<file path="src/rtl/lsu_ctrl_pkg.sv">
// Shared definitions for lsu_ctrl: funct3/mask/state encodings, request record and
// the decode helpers used at request acceptance.
package lsu_ctrl_pkg;

  localparam logic [2:0] F3_B  = 3'b000;
  localparam logic [2:0] F3_H  = 3'b001;
  localparam logic [2:0] F3_W  = 3'b010;
  localparam logic [2:0] F3_BU = 3'b100;
  localparam logic [2:0] F3_HU = 3'b101;

  localparam logic [1:0] MASK_B = 2'b00;
  localparam logic [1:0] MASK_H = 2'b01;
  localparam logic [1:0] MASK_W = 2'b10;

  localparam logic [1:0] ST_IDLE   = 2'd0;
  localparam logic [1:0] ST_ACCESS = 2'd1;
  localparam logic [1:0] ST_WAIT   = 2'd2;
  localparam logic [1:0] ST_DONE   = 2'd3;

  typedef struct packed {
    logic        is_store;
    logic [2:0]  funct3;
    logic [31:0] addr;
    logic [31:0] wdata;
    logic [4:0]  rd;
  } lsu_req_t;

  // Unsigned widths exist only for loads.
  function automatic logic funct3_legal(input logic is_store, input logic [2:0] f3);
    case (f3)
      F3_B, F3_H, F3_W: return 1'b1;
      F3_BU, F3_HU:     return !is_store;
      default:          return 1'b0;
    endcase
  endfunction

  function automatic logic misaligned(input logic [1:0] size, input logic [1:0] lsb);
    return ((size == MASK_H) && lsb[0]) || ((size == MASK_W) && (lsb != 2'b00));
  endfunction

  function automatic logic [31:0] align_addr(input logic [1:0] size, input logic [31:0] addr);
    case (size)
      MASK_H:  return {addr[31:1], 1'b0};
      MASK_W:  return {addr[31:2], 2'b00};
      default: return addr;
    endcase
  endfunction

endpackage

</file>
<file path="src/rtl/lsu_ctrl_load_ext.sv">
// Combinational sign/zero extender for load data already lane-extracted by the responder.
// Selection follows the RISC-V funct3 of the registered load.
module lsu_load_ext
  import lsu_ctrl_pkg::*;
(
  input  logic [2:0]  funct3,
  input  logic [31:0] data,
  output logic [31:0] ext
);

  always_comb begin
    ext = data;
    case (funct3)
      F3_B:    ext = {{24{data[7]}}, data[7:0]};
      F3_BU:   ext = {24'b0, data[7:0]};
      F3_H:    ext = {{16{data[15]}}, data[15:0]};
      F3_HU:   ext = {16'b0, data[15:0]};
      default: ext = data;
    endcase
  end

endmodule

</file>
<file path="src/rtl/lsu_ctrl.sv">
// Single-outstanding load/store sequencer onto a synchronous-read DRAM bus; store 3 cycles,
// load 3+RD_LATENCY, no response backpressure. LSU_MISALIGN_TRAP_EN traps misaligned ops.
module lsu_ctrl
  import lsu_ctrl_pkg::*;
#(
  parameter int RD_LATENCY = 1
) (
  input  logic        clk,
  input  logic        rst,
  input  logic        req_valid,
  output logic        req_ready,
  input  logic        req_is_store,
  input  logic [2:0]  req_funct3,
  input  logic [31:0] req_addr,
  input  logic [31:0] req_wdata,
  input  logic [4:0]  req_rd,
  output logic        rsp_valid,
  output logic [31:0] rsp_rdata,
  output logic [4:0]  rsp_rd,
  output logic        rsp_err,
  output logic [31:0] perip_addr,
  output logic [31:0] perip_wdata,
  output logic [1:0]  perip_mask,
  output logic        dram_wen,
  input  logic [31:0] perip_rdata
);

  logic [1:0]  state;
  lsu_req_t    req_q;
  logic [2:0]  cnt;
  logic [31:0] data_q;
  logic        err_q;
  logic        accept;
  logic        legal;
  logic        bus_active;
  logic [31:0] ext_data;

  assign accept = req_valid & req_ready;

`ifdef LSU_MISALIGN_TRAP_EN
  logic mis;
  assign mis   = misaligned(req_funct3[1:0], req_addr[1:0]);
  assign legal = funct3_legal(req_is_store, req_funct3) && !mis;
`else
  assign legal = funct3_legal(req_is_store, req_funct3);
`endif

  lsu_load_ext u_ext (
    .funct3 (req_q.funct3),
    .data   (perip_rdata),
    .ext    (ext_data)
  );

  always_ff @(posedge clk or posedge rst) begin
    if (rst) begin
      state  <= ST_IDLE;
      req_q  <= '0;
      cnt    <= '0;
      data_q <= '0;
      err_q  <= 1'b0;
    end else begin
      case (state)
        ST_IDLE: begin
          if (accept) begin
            req_q.is_store <= req_is_store;
            req_q.funct3   <= req_funct3;
            req_q.addr     <= align_addr(req_funct3[1:0], req_addr);
            req_q.wdata    <= req_wdata;
            req_q.rd       <= req_rd;
            data_q         <= '0;
            err_q          <= !legal;
            state          <= legal ? ST_ACCESS : ST_DONE;
          end
        end
        ST_ACCESS: begin
          if (req_q.is_store) begin
            state <= ST_DONE;
          end else begin
            cnt   <= 3'(RD_LATENCY - 1);
            state <= ST_WAIT;
          end
        end
        ST_WAIT: begin
          if (cnt == 3'd0) begin
            data_q <= ext_data;
            state  <= ST_DONE;
          end else begin
            cnt <= cnt - 3'd1;
          end
        end
        default: state <= ST_IDLE;
      endcase
    end
  end

  // Everything bus-facing is decoded from the state register so reset drops it at once.
  assign bus_active  = (state == ST_ACCESS) || (state == ST_WAIT);
  assign req_ready   = (state == ST_IDLE);
  assign dram_wen    = (state == ST_ACCESS) && req_q.is_store;
  assign perip_addr  = bus_active ? req_q.addr : 32'd0;
  assign perip_wdata = bus_active ? req_q.wdata : 32'd0;
  assign perip_mask  = bus_active ? req_q.funct3[1:0] : 2'b00;

  assign rsp_valid = (state == ST_DONE);
  assign rsp_err   = rsp_valid && err_q;
  assign rsp_rdata = rsp_valid ? data_q : 32'd0;
  assign rsp_rd    = (rsp_valid && !req_q.is_store) ? req_q.rd : 5'd0;

endmodule

</file>
<file path="config.mk">
export PLATFORM = ihp-sg13g2
export DESIGN_NAME = lsu_ctrl
export DESIGN_NICKNAME = d
export VERILOG_FILES = /design/src/rtl/lsu_ctrl_pkg.sv /design/src/rtl/lsu_ctrl_load_ext.sv /design/src/rtl/lsu_ctrl.sv
export SDC_FILE = /design/constraint.sdc
export NUM_CORES = 1
export LEC_CHECK = 0
export BUFFER_PORTS_ARGS = -buffer_cell sg13g2_buf_2
export CORE_ASPECT_RATIO = 1.75
export CORE_MARGIN = 24
export CORE_UTILIZATION = 51
export DETAILED_ROUTE_END_ITERATION = 8
export PLACE_DENSITY = 0.82
export SETUP_SLACK_MARGIN = 0.4
export SLEW_MARGIN = 20
export SYNTH_ARGS = -nofsm -noshare
export SYNTH_HDL_FRONTEND = slang
export SYNTH_SLANG_ARGS = --single-unit
</file>
<file path="constraint.sdc">
create_clock -name clk -period 3.3 [get_ports clk]
set_clock_uncertainty 0.2 [all_clocks]
set_input_delay 0.495 -clock clk [delete_from_list [all_inputs] [get_ports clk]]
set_output_delay 0.495 -clock clk [all_outputs]
set_load 0.005 [all_outputs]
</file>
<file path="ihp-sg13g2_excerpts/config.mk">
# From ihp-sg13g2/config.mk (excerpt)
# A value set with ?= is a default, which the design's own settings replace.
export DONT_USE_CELLS += \
sg13g2_lgcp_1 \
sg13g2_sighold \
sg13g2_slgcp_1 \
sg13g2_dfrbp_2
export IO_PLACER_V ?= Metal2
export IO_PLACER_H ?= Metal3
export CORE_MARGIN ?= 17.5
export PLACE_DENSITY ?= 0.65
export MIN_ROUTING_LAYER    ?= Metal2
export MAX_ROUTING_LAYER    ?= Metal5
</file>
<file path="ihp-sg13g2_excerpts/tech.lef">
# From ihp-sg13g2/lef/sg13g2_tech.lef (excerpt)
LAYER Metal2
  TYPE ROUTING ;
  DIRECTION VERTICAL ;
  PITCH 0.48 ;
  WIDTH 0.20 ;
END Metal2
LAYER Metal3
  TYPE ROUTING ;
  DIRECTION HORIZONTAL ;
  PITCH 0.42 ;
  WIDTH 0.20 ;
END Metal3
LAYER Metal4
  TYPE ROUTING ;
  DIRECTION VERTICAL ;
  PITCH 0.48 ;
  WIDTH 0.20 ;
END Metal4
LAYER Metal5
  TYPE ROUTING ;
  DIRECTION HORIZONTAL ;
  PITCH 0.42 ;
  WIDTH 0.20 ;
END Metal5
# From ihp-sg13g2/lef/sg13g2_stdcell.lef (excerpt)
SITE CoreSite
  CLASS CORE ;
  SIZE 0.48 BY 3.78 ;
END CoreSite
</file>
<file path="ihp-sg13g2_excerpts/setRC.tcl">
# From ihp-sg13g2/setRC.tcl (excerpt)
# kohm/um and pF/um, for estimates until the routed wires are extracted.
set_layer_rc -layer Metal2 -resistance 2.53519E-03 -capacitance 1.69121E-04
set_layer_rc -layer Metal3 -resistance 1.54329E-03 -capacitance 1.82832E-04
set_layer_rc -layer Metal4 -resistance 6.31424E-04 -capacitance 1.66454E-04
set_layer_rc -layer Metal5 -resistance 6.84051E-04 -capacitance 8.57431E-05
set_wire_rc -signal -resistance 2.07259E-03 -capacitance 1.73072E-04
set_wire_rc -clock -resistance 2.48603E-03 -capacitance 1.44812E-04
</file>
<file path="ihp-sg13g2_excerpts/cells.lib">
/* Parts of the Liberty data used for synthesis and timing (excerpt, values as in the source). It
   holds, for a selection of cell families, the type with the most total area after synthesis of run
   1. Some cells of the worst setup path after layout of run 1 are included. Delay tables are given
   for some arcs of that path. The other tables are samples, cut to their first index points. Other
   cells, attributes and tables are omitted. */
/* ihp-sg13g2/lib/sg13g2_stdcell_typ_1p20V_25C.lib */
library (sg13g2_stdcell_typ_1p20V_25C) {
  delay_model : table_lookup;
  capacitive_load_unit (1,pf);
  leakage_power_unit : "1pW";
  time_unit : "1ns";
  voltage_unit : "1V";
  nom_temperature : 25;
  nom_voltage : 1.2;
  operating_conditions (sg13g2_stdcell_typ_1p20V_25C) {
    process : 1;
    temperature : 25;
    voltage : 1.2;
  }
  lu_table_template (TIMING_DELAY_7x7ds1) {
    variable_1 : input_net_transition;
    variable_2 : total_output_net_capacitance;
  }
  power_lut_template (passive_POWER_7x1ds1) {
    variable_1 : input_transition_time;
  }
  cell (sg13g2_a21oi_1) {
    area : 9.072;
    cell_leakage_power : 114.477;
    pin (Y) {
      direction : "output";
      function : "!((A1*A2)+B1)";
    }
    pin (A1) {
      direction : "input";
      capacitance : 0.00301392;
    }
    pin (A2) {
      direction : "input";
      capacitance : 0.00304949;
    }
    pin (B1) {
      direction : "input";
      capacitance : 0.00287829;
    }
  }
  cell (sg13g2_and2_1) {
    area : 9.072;
    cell_leakage_power : 137.61;
    pin (X) {
      direction : "output";
      function : "(A*B)";
      timing () {
        related_pin : "B";
        timing_sense : positive_unate;
        timing_type : combinational;
        cell_rise (TIMING_DELAY_7x7ds1) {
          index_1 ("0.0186, 0.0966, 0.174, 0.3294, 0.6408, 1.263, 2.5074");
          index_2 ("0.001, 0.0234, 0.039, 0.0648, 0.108, 0.18, 0.3");
          values ( \
            "0.0708644, 0.139707, 0.183297, 0.254913, 0.374553, 0.573992, 0.906072", \
            "0.101782, 0.171414, 0.21506, 0.286705, 0.406499, 0.60576, 0.938076", \
            "0.12286, 0.19369, 0.237393, 0.309169, 0.428788, 0.628273, 0.960245", \
            "0.153264, 0.226618, 0.270243, 0.341977, 0.461873, 0.661303, 0.993491", \
            "0.194895, 0.275986, 0.319144, 0.390797, 0.510158, 0.709518, 1.04161", \
            "0.249501, 0.343695, 0.388548, 0.460117, 0.57928, 0.778562, 1.11102", \
            "0.321032, 0.436225, 0.485923, 0.559083, 0.679413, 0.879465, 1.2122" \
          );
        }
      }
    }
    pin (A) {
      direction : "input";
      capacitance : 0.00254256;
    }
    pin (B) {
      direction : "input";
      capacitance : 0.00253612;
    }
  }
  cell (sg13g2_buf_2) {
    area : 9.072;
    pin (X) {
      direction : "output";
      function : "A";
      timing () {
        related_pin : "A";
        timing_sense : positive_unate;
        timing_type : combinational;
        cell_rise (TIMING_DELAY_7x7ds1) {
          index_1 ("0.0186, 0.0966, 0.174, 0.3294, 0.6408, 1.263, 2.5074");
          index_2 ("0.001, 0.0468, 0.078, 0.1296, 0.216, 0.36, 0.6");
          values ( \
            "0.0560683, 0.126202, 0.169967, 0.241918, 0.362315, 0.562233, 0.895548", \
            "0.0935084, 0.164723, 0.20844, 0.280341, 0.400506, 0.601202, 0.934418", \
            "0.117733, 0.190429, 0.234213, 0.306203, 0.42641, 0.626761, 0.960431", \
            "0.152792, 0.229717, 0.272788, 0.344359, 0.46425, 0.664215, 0.997503", \
            "0.200937, 0.287749, 0.330368, 0.401223, 0.520785, 0.719891, 1.05289", \
            "0.26609, 0.368462, 0.411913, 0.48229, 0.601108, 0.800279, 1.13212", \
            "0.354724, 0.48041, 0.528316, 0.600564, 0.719995, 0.917843, 1.24889" \
          );
        }
      }
    }
    pin (A) {
      direction : "input";
      capacitance : 0.00261926;
    }
  }
  cell (sg13g2_dfrbpq_1) {
    area : 48.9888;
    cell_leakage_power : 510.516;
    pin (Q) {
      direction : "output";
      function : "IQ";
      timing () {
        related_pin : "CLK";
        timing_sense : non_unate;
        timing_type : rising_edge;
        cell_rise (TIMING_DELAY_7x7ds1) {
          index_1 ("0.0186, 0.0966, 0.174, 0.3294, 0.6408, 1.263, 2.5074");
          index_2 ("0.001, 0.0234, 0.039, 0.0648, 0.108, 0.18, 0.3");
          values ( \
            "0.156312, 0.221556, 0.264872, 0.336742, 0.456284, 0.655461, 0.98727", \
            "0.193883, 0.259702, 0.303134, 0.374646, 0.494267, 0.693571, 1.02603", \
            "0.219552, 0.28525, 0.328671, 0.400172, 0.519756, 0.718981, 1.05283", \
            "0.258003, 0.323679, 0.367198, 0.438686, 0.558207, 0.75734, 1.0894", \
            "0.313349, 0.378983, 0.422406, 0.494019, 0.613563, 0.812697, 1.14462", \
            "0.389671, 0.455303, 0.498808, 0.570266, 0.689911, 0.889149, 1.22102", \
            "0.492522, 0.55849, 0.601935, 0.673454, 0.793027, 0.992345, 1.32417" \
          );
        }
      }
    }
    pin (CLK) {
      direction : "input";
      capacitance : 0.00276968;
      internal_power () {
        rise_power (passive_POWER_7x1ds1) {
          index_1 ("0.0186, 0.0966");
          values ( \
            "0.0110468, 0.0106605" \
          );
        }
      }
    }
    pin (D) {
      direction : "input";
      capacitance : 0.00141962;
    }
    pin (RESET_B) {
      direction : "input";
      capacitance : 0.00508666;
    }
    ff (IQ,IQN) {
      clear : "RESET_B'";
      clocked_on : "CLK";
      next_state : "D";
    }
  }
  cell (sg13g2_inv_1) {
    area : 5.4432;
    cell_leakage_power : 63.0032;
    pin (Y) {
      direction : "output";
      function : "!(A)";
    }
    pin (A) {
      direction : "input";
      capacitance : 0.00286745;
    }
  }
  cell (sg13g2_mux2_1) {
    area : 18.144;
    cell_leakage_power : 246.339;
    pin (X) {
      direction : "output";
      function : "(!S*A0)+(S*A1)";
    }
    pin (A0) {
      direction : "input";
      capacitance : 0.00278055;
    }
    pin (A1) {
      direction : "input";
      capacitance : 0.00288461;
    }
    pin (S) {
      direction : "input";
      capacitance : 0.00505031;
    }
  }
}
</file>
# == Yosys cells after proc, flatten, opt, wreduce, memory -nomap -nowiden ==
# Index checks and enable logic that the tools add are counted.
# totals
elab_cells,65
register_bits,111
input_bits,108
# op_classes
add_sub_neg,1
bitwise,1
muxes,19
n_eq_ne,16
n_reduce_logical,19
# op_table
op,n
two-way mux 32 bit,5
case mux 32 bit (4 select lines),1
case mux 32 bit (2 select lines),1
equality test 3 bit (second input constant),4
zero test 3 bit,3
two-way mux 2 bit,4
equality test 2 bit (second input constant),3
equality test 3 x 1 -> 1 bit (second input constant),2
two-way mux 3 bit,2
!= test 2 bit (second input constant),3
case mux 2 bit (3 select lines),1
case mux 3 bit (2 select lines),1
AND reduction 3 bit,2
two-way mux 5 bit,1
equality test 2 x 1 -> 1 bit (second input constant),2
case mux 2 bit (2 select lines),1
AND reduction 2 bit,2
nonzero test 2 bit,2
equality test 3 x 2 -> 1 bit (second input constant),1
logical AND 1 bit,3
zero test 1 bit,3
OR reduction 3 bit,1
subtractor 3 x 1 -> 3 bit (second input constant),1
zero test 2 bit,1
6 further kinds,6

# == Logic depth before layout (Yosys ltp) ==
# Gate-level depths: netlist of run 1.
# depth
ltp_word,6
mapped_depth,7
depth_no_buf,3

# == Hierarchy ==
# Synthesis of run 1 repeated with hierarchy kept, for this count alone.
# unflattened
cells_unflattened,509
area_unflattened_um2,10280.4
# by_module_without_submodules
mod,cells_each,area_per_inst_um2,seq_area_each_um2,instances
lsu_ctrl,453,9607.2,5437.8,1
lsu_load_ext,56,673.1,0.0,1

# == Least setup slack after synthesis of run 1 ==
# No wires, ideal clock.
# synth_path
path_type,register -> output
startpoint,register state[0]
endpoint,output port perip_addr[23]
path_stages_with_launch,8
t_arrival_ps,869
setup_slack_ps,1736
required_ps,2605
path_buffers,4
path_cell_list,dfrbpq_1 > buf_16 > nor2b_1 > or2_1 > buf_1 > buf_2 > buf_2 > and2_1
# synth_between
elab_chain_cells,3
elab_cells_between_ends,4
classes_between,eq/ne (2); mux (1); reduce/logical (1)
# synth_lines
item,line_no,text
start: declaration,lsu_ctrl.sv:28,logic [1:0] state;
start signal: assignment,lsu_ctrl.sv:72,state <= legal ? ST_ACCESS : ST_DONE;
equality test 2 x 1 -> 1 bit or equality test 2 bit (tied branches),lsu_ctrl.sv:97,assign bus_active = (state == ST_ACCESS) || (state == ST_WAIT);
logical OR 1 bit *,lsu_ctrl.sv:97,
two-way mux 32 bit *,lsu_ctrl.sv:100,assign perip_addr = bus_active ? req_q.addr : 32'd0;
end: declaration,lsu_ctrl.sv:21,"output logic [31:0] perip_addr,"
# Mark *: on every way between the ends. The rest lies on a longest branch, timed or not.

# == Final worst setup path of run 1 ==
# layout_path
startpoint,register state[1]
endpoint,output port perip_addr[6]
# Same word-level chain as after synthesis.

# == The excerpt's cells in the synthesized netlist of run 1 ==
# synth_cell_usage
lib_cell,n,total_area_um2
dfrbpq_1,111,5437.8
mux2_1,113,2050.3
and2_1,122,1106.8
a21oi_1,35,317.5
inv_1,38,206.8
buf_2,8,72.6
other types (21),83,976.1
all cells,510,10167.9

# == Slew, load and delay along the final worst setup path of run 1 ==
# Extracted parasitics: loads include the wires, and delays are computed at the effective capacitance, not at the whole load.
# layout_launch
path_type,register -> output
launch_clk_at_ns,0.2905
# layout_path_arcs
lib_cell,arc,edge_in_out,input_wire_delay_ns,input_transition_ns,output_load_pF,cell_delay_ns,out_arrival_ns
dfrbpq_1,CLK->Q,rise->rise,0.0000,0.0284,0.0163,0.2054,0.4959
nor2b_1,B_N->Y,rise->rise,0.0003,0.0742,0.0089,0.1421,0.6383
or2_1,A->X,rise->rise,0.0000,0.0927,0.0219,0.1534,0.7918
buf_1,A->X,rise->rise,0.0003,0.0966,0.0241,0.1511,0.9431
buf_1,A->X,rise->rise,0.0003,0.1047,0.0192,0.1390,1.0825
buf_1,A->X,rise->rise,0.0002,0.0866,0.0255,0.1507,1.2334
buf_1,A->X,rise->rise,0.0002,0.1103,0.0291,0.1688,1.4024
and2_1,B->X,rise->rise,0.0003,0.1247,0.0045,0.1205,1.5231
buf_2,A->X,rise->rise,0.0000,0.0338,0.0098,0.0768,1.6000
# layout_capture
t_arrival_ns,1.6001
required_ns,2.6050
setup_slack_ns,1.0049

==> run summary, run 1 <==
Status -> finished, violations left
Failing checks -> fanout limit
Die area -> 36300 um^2
Routed WL -> 23.4 mm
Reg2reg start -> state[1]
Number of distinct library cells after synthesis -> 27
Leakage Power -> 504 nW
DR iter-0 viols -> 172
Max cap viols -> 0
Most common cell on crit path -> buf_1
RSZ-0062 raised after global routing -> false
Vias in the first global route -> 4757
Filler cells -> 921
Max incr delay on CP -> 0.21 ns
Worst-Margin Slew -> 0.434 ns
I/O Buffers -> 214
Pwr dens -> 479 nW/um^2
Die Ht -> 235 um
CTS max path bufs -> 2
CP max stage cell -> dfrbpq_1
Nets -> 877
WHS -> 0.105 ns
Antenna violations before repair -> 0
CTS tree -> done
Wl on Metal2 -> 11.7 mm
Total GRT Usage -> 0.0880
Largest net degree at the start of global routing -> 17
# diodes -> 0
Synth Net Count -> 618
Post-DP HPWL -> 19.7 mm
Postcts setup bufs -> 0
Hold Vio Cnt, Final -> 0
Peak supply drop -> 4.73 mV
Area grow syn2layout -> 26.5%
Synthesized flop and latch total -> 111
Post-cts repair resize count -> 0
Register area share after synthesis -> 0.535
Critical Path Fanout Max -> 8
WP buf/inv -> 5
Syn Area/Cell -> 19.9 um^2
Die X -> 155 um
Worst Setup End Kind -> output pin
I/O pins -> 215
Core area -> 19300 um^2
Share of post-route cells with drive strength above 1 -> 0.307
Arr. time, crit path -> 1.60 ns
Post-Place Cells -> 750
Clk Latency, worst-skew pair -> 0.29 ns
Type of the most critical hold path -> register to register
CTS clk-pin slew, worst paths -> 0.03 ns
Hold Path End -> cnt[2]
Global-route wire length before repair -> 35.3 mm
CP cell instances -> nor2b_1 -> or2_1 -> buf_1 -> buf_1 -> buf_1 -> buf_1 -> and2_1 -> buf_2
Post-Syn Instances -> 510
Final Max Slew Viols -> 0
Placement Setup Slack -> 1.32 ns
Cell area after synthesis -> 10200 um^2
Drt wl/cell -> 30.5 um
Max Fclk -> 436 MHz
Initial core utilization -> 0.526
Hold Buf Count CTS -> 0
Setup crit start kind -> register
Final worst slack -> 1.00 ns
Crit Path Category -> register to output pin
Cells on Worst Hold Path -> 1
Worst path top cell family by delay -> buffers and inverters
Synth warnings -> 1
Gpl congestion -> 0.618
Well Taps -> 0
H-tree levels -> 4
DR pass1 iterations -> 4
Post-route ant nets -> 0
R2R setup slack -> 1.39 ns
R2R cell count -> 8
Slew HR -> 0.827
Setup_tns -> 0 ns
Wire length on Metal4 -> 252 um
Grt ovf -> 0
Non-filler instance count after layout -> 768
Critical R2R Capture -> req_q[40]
CTS Sinks -> 111
CTS Buf Count -> 17
Row cnt -> 48
Final setup viols -> 0
Total number of vias -> 4306
Hold path startpoint -> state[0]
Min Tclk post-route -> 2.30 ns
Period utilisation layout -> 0.695
Metal3 wire len -> 11.4 mm
DR DRC count -> 0
Vias per inst -> 5.61
WP data required -> 2.60 ns
Max-fanout violation count -> 1
Clock Root Buffer -> buf_8
## how the worst max path moves through the flow
stage             start               to  slack [ns]  depth (start not counted)
2_1_floorplan       rst           cnt[0]        0.49                          1
3_3_place_gp   state[1]    perip_addr[6]        1.41                          8
3_5_place_dp   state[1]    perip_addr[6]        1.32                          8
4_1_cts        state[1]    perip_addr[6]        0.99                          8
5_1_grt        state[1]  perip_wdata[22]        0.82                          8
6_report       state[1]    perip_addr[6]        1.00                          8
## logic make-up (layout without fill, tap and decap cells)
logic type / Yosys count / after routing / synth area share
multiplexers: 115 / 115 / 0.206
AND/OR/NAND/NOR: 148 / 148 / 0.134
AO/OA/AOI/OAI: 57 / 57 / 0.0576
flip-flops: 111 / 111 / 0.535
buffers and inverters: 79 / 337 / 0.0683
## layout make-up
cell class	instances	area [um^2]	area share
Sequential cell	111	5440	0.423
Clock buffer	17	749	0.0583
Inverter	38	207	0.0161
Multi-Input combinational cell	320	4040	0.314
Timing Repair Buffer	281	2430	0.189
Clock inverter	1	5.44	0.000423
## synthesized netlist by cell type
| cell | number | area [um^2] |
|---|---|---|
| o21ai_1 | 3 | 27.2 |
| inv_1 | 38 | 207 |
| a21o_1 | 17 | 216 |
| buf_8 | 3 | 70.8 |
| nor2b_1 | 5 | 45.4 |
| a22oi_1 | 1 | 10.8 |
| buf_16 | 2 | 90.7 |
| or3_1 | 1 | 12.7 |
| nand2b_1 | 2 | 18.1 |
| a221oi_1 | 1 | 14.5 |
| buf_2 | 8 | 72.6 |
| nor4_2 | 1 | 21.8 |
| nor4_1 | 1 | 10.9 |
| mux2_1 | 113 | 2050 |
| nor2_1 | 8 | 58.1 |
| and2_1 | 122 | 1110 |
| buf_4 | 7 | 102 |
| buf_1 | 21 | 152 |
| nor3_1 | 1 | 9.07 |
| nand2_1 | 2 | 14.5 |
| nand3b_1 | 1 | 12.7 |
| and3_1 | 2 | 25.4 |
| nand2b_2 | 1 | 14.5 |
| or2_1 | 1 | 9.07 |
| dfrbpq_1 | 111 | 5440 |
| a21oi_1 | 35 | 318 |
| mux2_2 | 2 | 39.9 |
## where the power goes
group          internal [mW]  total (mW)  switching, mW
registers               2.72        2.94          0.223
clock network          0.726        1.09          0.367
logic                   1.22        2.13          0.908
## per-stage QoR
stage	power, mW	instance area [um^2]	util
floorplan	4.34	10200	-
global placement	5.03	12100	0.626
detailed placement	5.10	12100	0.626
CTS	6.21	12900	0.665
global route	6.49	12900	0.665
finish	6.16	12900	0.665
## registers in the layout, indices dropped and copies added, names as in the netlist
register,count
state,2
data_q,32
req_q,73
cnt,3
err_q,1
## layout by cell type (no fill, tap or decap)
cell,instances
a22oi_1,1
nand2_1,2
or2_1,1
a221oi_1,1
buf_2,215
mux2_1,113
nor4_2,1
nand2b_2,1
nor2_1,8
nor4_1,1
buf_1,66
o21ai_1,3
nor3_1,1
buf_16,16
or3_1,1
nor2b_1,5
nand2b_1,2
inv_1,39
nand3b_1,1
mux2_2,2
buf_8,1
a21oi_1,35
and2_1,122
and3_1,2
dfrbpq_1,111
a21o_1,17
## layer usage
layer,track usage,vias to the layer above,share of wire
Metal1,-,2277,-
Metal2,0.213,1987,0.50
Metal5,0,-,0
Metal3,0.146,42,0.49
Metal4,0,0,0.011
(Power assumes the default switching activity.)
==> run 2, diff against run 1 <==
==> constraint.sdc (replaced) <==
create_clock -name clk -period 2.25 [get_ports clk]
set_clock_uncertainty 0.2 [all_clocks]
set_input_delay 0.3375 -clock clk [delete_from_list [all_inputs] [get_ports clk]]
set_output_delay 0.3375 -clock clk [all_outputs]
set_load 0.005 [all_outputs]
==> run 2 against run 1 <==
The run still ends with fanout limit unresolved. Via count is 1.7% higher. Sequential share of layout area is 0.25 points lower. Critical path depth is 2 lower. Non-clock buffer count is 2 higher. Critical path type unchanged. Largest power group unchanged. Highest routed layer unchanged.
==> run summary, run 2 (synthesized netlist as in run 1, its figures left out) <==
R2R cell count -> 6
Crit Path Category -> register to output pin
Type of the most critical hold path -> input port to register
Total GRT Usage -> 0.0882
Cells on Worst Hold Path -> 2
Final setup viols -> 0
Clk Latency, worst-skew pair -> 0.29 ns
Share of post-route cells with drive strength above 1 -> 0.331
Setup_tns -> 0 ns
Pwr dens -> 707 nW/um^2
Row cnt -> 48
Grt ovf -> 0
Largest reg by FF count -> req_q
Drt wl/cell -> 30.7 um
Max cap viols -> 0
CTS Sinks -> 111
I/O pins -> 215
Reg area -> 5440 um^2
CTS Buf Count -> 17
Critical R2R Capture -> req_q[47]
WP data required -> 1.71 ns
Gpl congestion -> 0.638
Slew HR -> 0.806
Dpl cell area -> 12100 um^2
Final Instance Area -> 12900 um^2
Status -> finished, violations left
Vias per inst -> 5.69
DR DRC count -> 0
Area grow syn2layout -> 27.3%
Max Fclk -> 561 MHz
Leading cell type in the layout, fill and taps excluded -> buf_2
Routed WL -> 23.6 mm
Top flop regs -> req_q: 73 flops, data_q: 32 flops, cnt: 3 flops
CTS max path bufs -> 2
Worst-Margin Slew -> 0.485 ns
Most frequent cells in the layout -> buf_2, and2_1, mux2_1, dfrbpq_1, buf_1
Reg2reg start -> state[0]
Die X -> 155 um
Well Taps -> 0
Hold Vio Cnt, Final -> 0
Hold Path End -> data_q[5]
Worst Setup End Kind -> output pin
Largest net degree at the start of global routing -> 17
# diodes -> 0
DR pass1 iterations -> 4
Multi-input gate area -> 4040 um^2
Die area -> 36300 um^2
R2R setup slack -> 0.57 ns
RSZ-0062 raised after global routing -> true
Failing checks -> fanout limit
CTS clk-pin slew, worst paths -> 0.03 ns
Critical Path Fanout Max -> 8
H-tree levels -> 4
I/O Buffers -> 214
Post-DP HPWL -> 19.8 mm
Initial core utilization -> 0.526
DR iter-0 viols -> 199
Global-route wire length before repair -> 35.2 mm
Antenna violations before repair -> 0
Period utilisation layout -> 0.792
Hold path startpoint -> perip_rdata[5]
Max reg flops -> 73
Leakage Power -> 507 nW
Nets -> 879
Core area -> 19300 um^2
Clock Root Buffer -> buf_8
Hold Buf Count CTS -> 0
Post-route ant nets -> 0
Total number of vias -> 4378
Filler cells -> 895
Arr. time, crit path -> 1.24 ns
Peak supply drop -> 7.08 mV
Die Ht -> 235 um
Max-fanout violation count -> 1
Setup crit start kind -> register
CTS tree -> done
Final Max Slew Viols -> 0
Min Tclk post-route -> 1.78 ns
Vias in the first global route -> 4791
==> run 2: power by group <==
part	internal (mW)	total, mW	switching (mW)
sequential	3.99	4.32	0.334
combinational	1.86	3.22	1.36
clock	1.06	1.61	0.541
==> run 2: how the worst max path moves through the flow <==
stage	slack [ns]	end	startpoint
after CTS	0.41	rsp_rdata[6]	state[1]
after detailed placement	0.43	req_q[47]	state[0]
final	0.47	rsp_rdata[6]	state[0]
after global routing	0.38	rsp_rdata[0]	state[0]
after floorplan	0.53	cnt[0]	rst
after global placement	0.55	req_q[42]	state[0]
==> run 2: critical path, stage by stage (launching register included) <==
cell	delay [ns]
dfrbpq_1	0.23
and2_1	0.16
buf_4	0.14
buf_2	0.12
buf_2	0.12
and2_1	0.10
buf_2	0.08
==> run 2: layout make-up <==
cell class	instances	share of cell area
flip-flops and latches	111	0.420
multi-input cells	320	0.312
repair buffers	283	0.193
clock buffers	17	0.0579
inverters	38	0.0161
clock inverters	1	0.000421
==> run 2: through the flow <==
stage	setup WS [ns]	hold WS [ns]	utilization	total power [mW]	cells
after CTS	0.406	0.0156	0.668	9.16	770
after detailed placement	0.435	0.109	0.627	7.49	751
after global placement	0.551	0.108	0.627	7.37	751
after global routing	0.381	0.00811	0.669	9.61	770
final	0.468	0.0342	0.669	9.15	770
after floorplan	0.532	0.0831	-	6.36	510
==> run 2: repair_timing <==
action                     in CTS  in global routing
setup endpoints to repair      70                 69
setup buffers                   1                  0
pin swaps                       1                  1
cloned                          0                  0
gates resized for setup        11                 10
==> run 2: routing by layer <==
layer | up-vias | GRT usage | routed length (um) | share of wire
Metal5 | - | 0 | 0 | 0
Metal1 | 2287 | - | - | -
Metal4 | 0 | 0.00125 | 312 | 0.013
Metal3 | 55 | 0.152 | 11700 | 0.50
Metal2 | 2036 | 0.205 | 11600 | 0.49
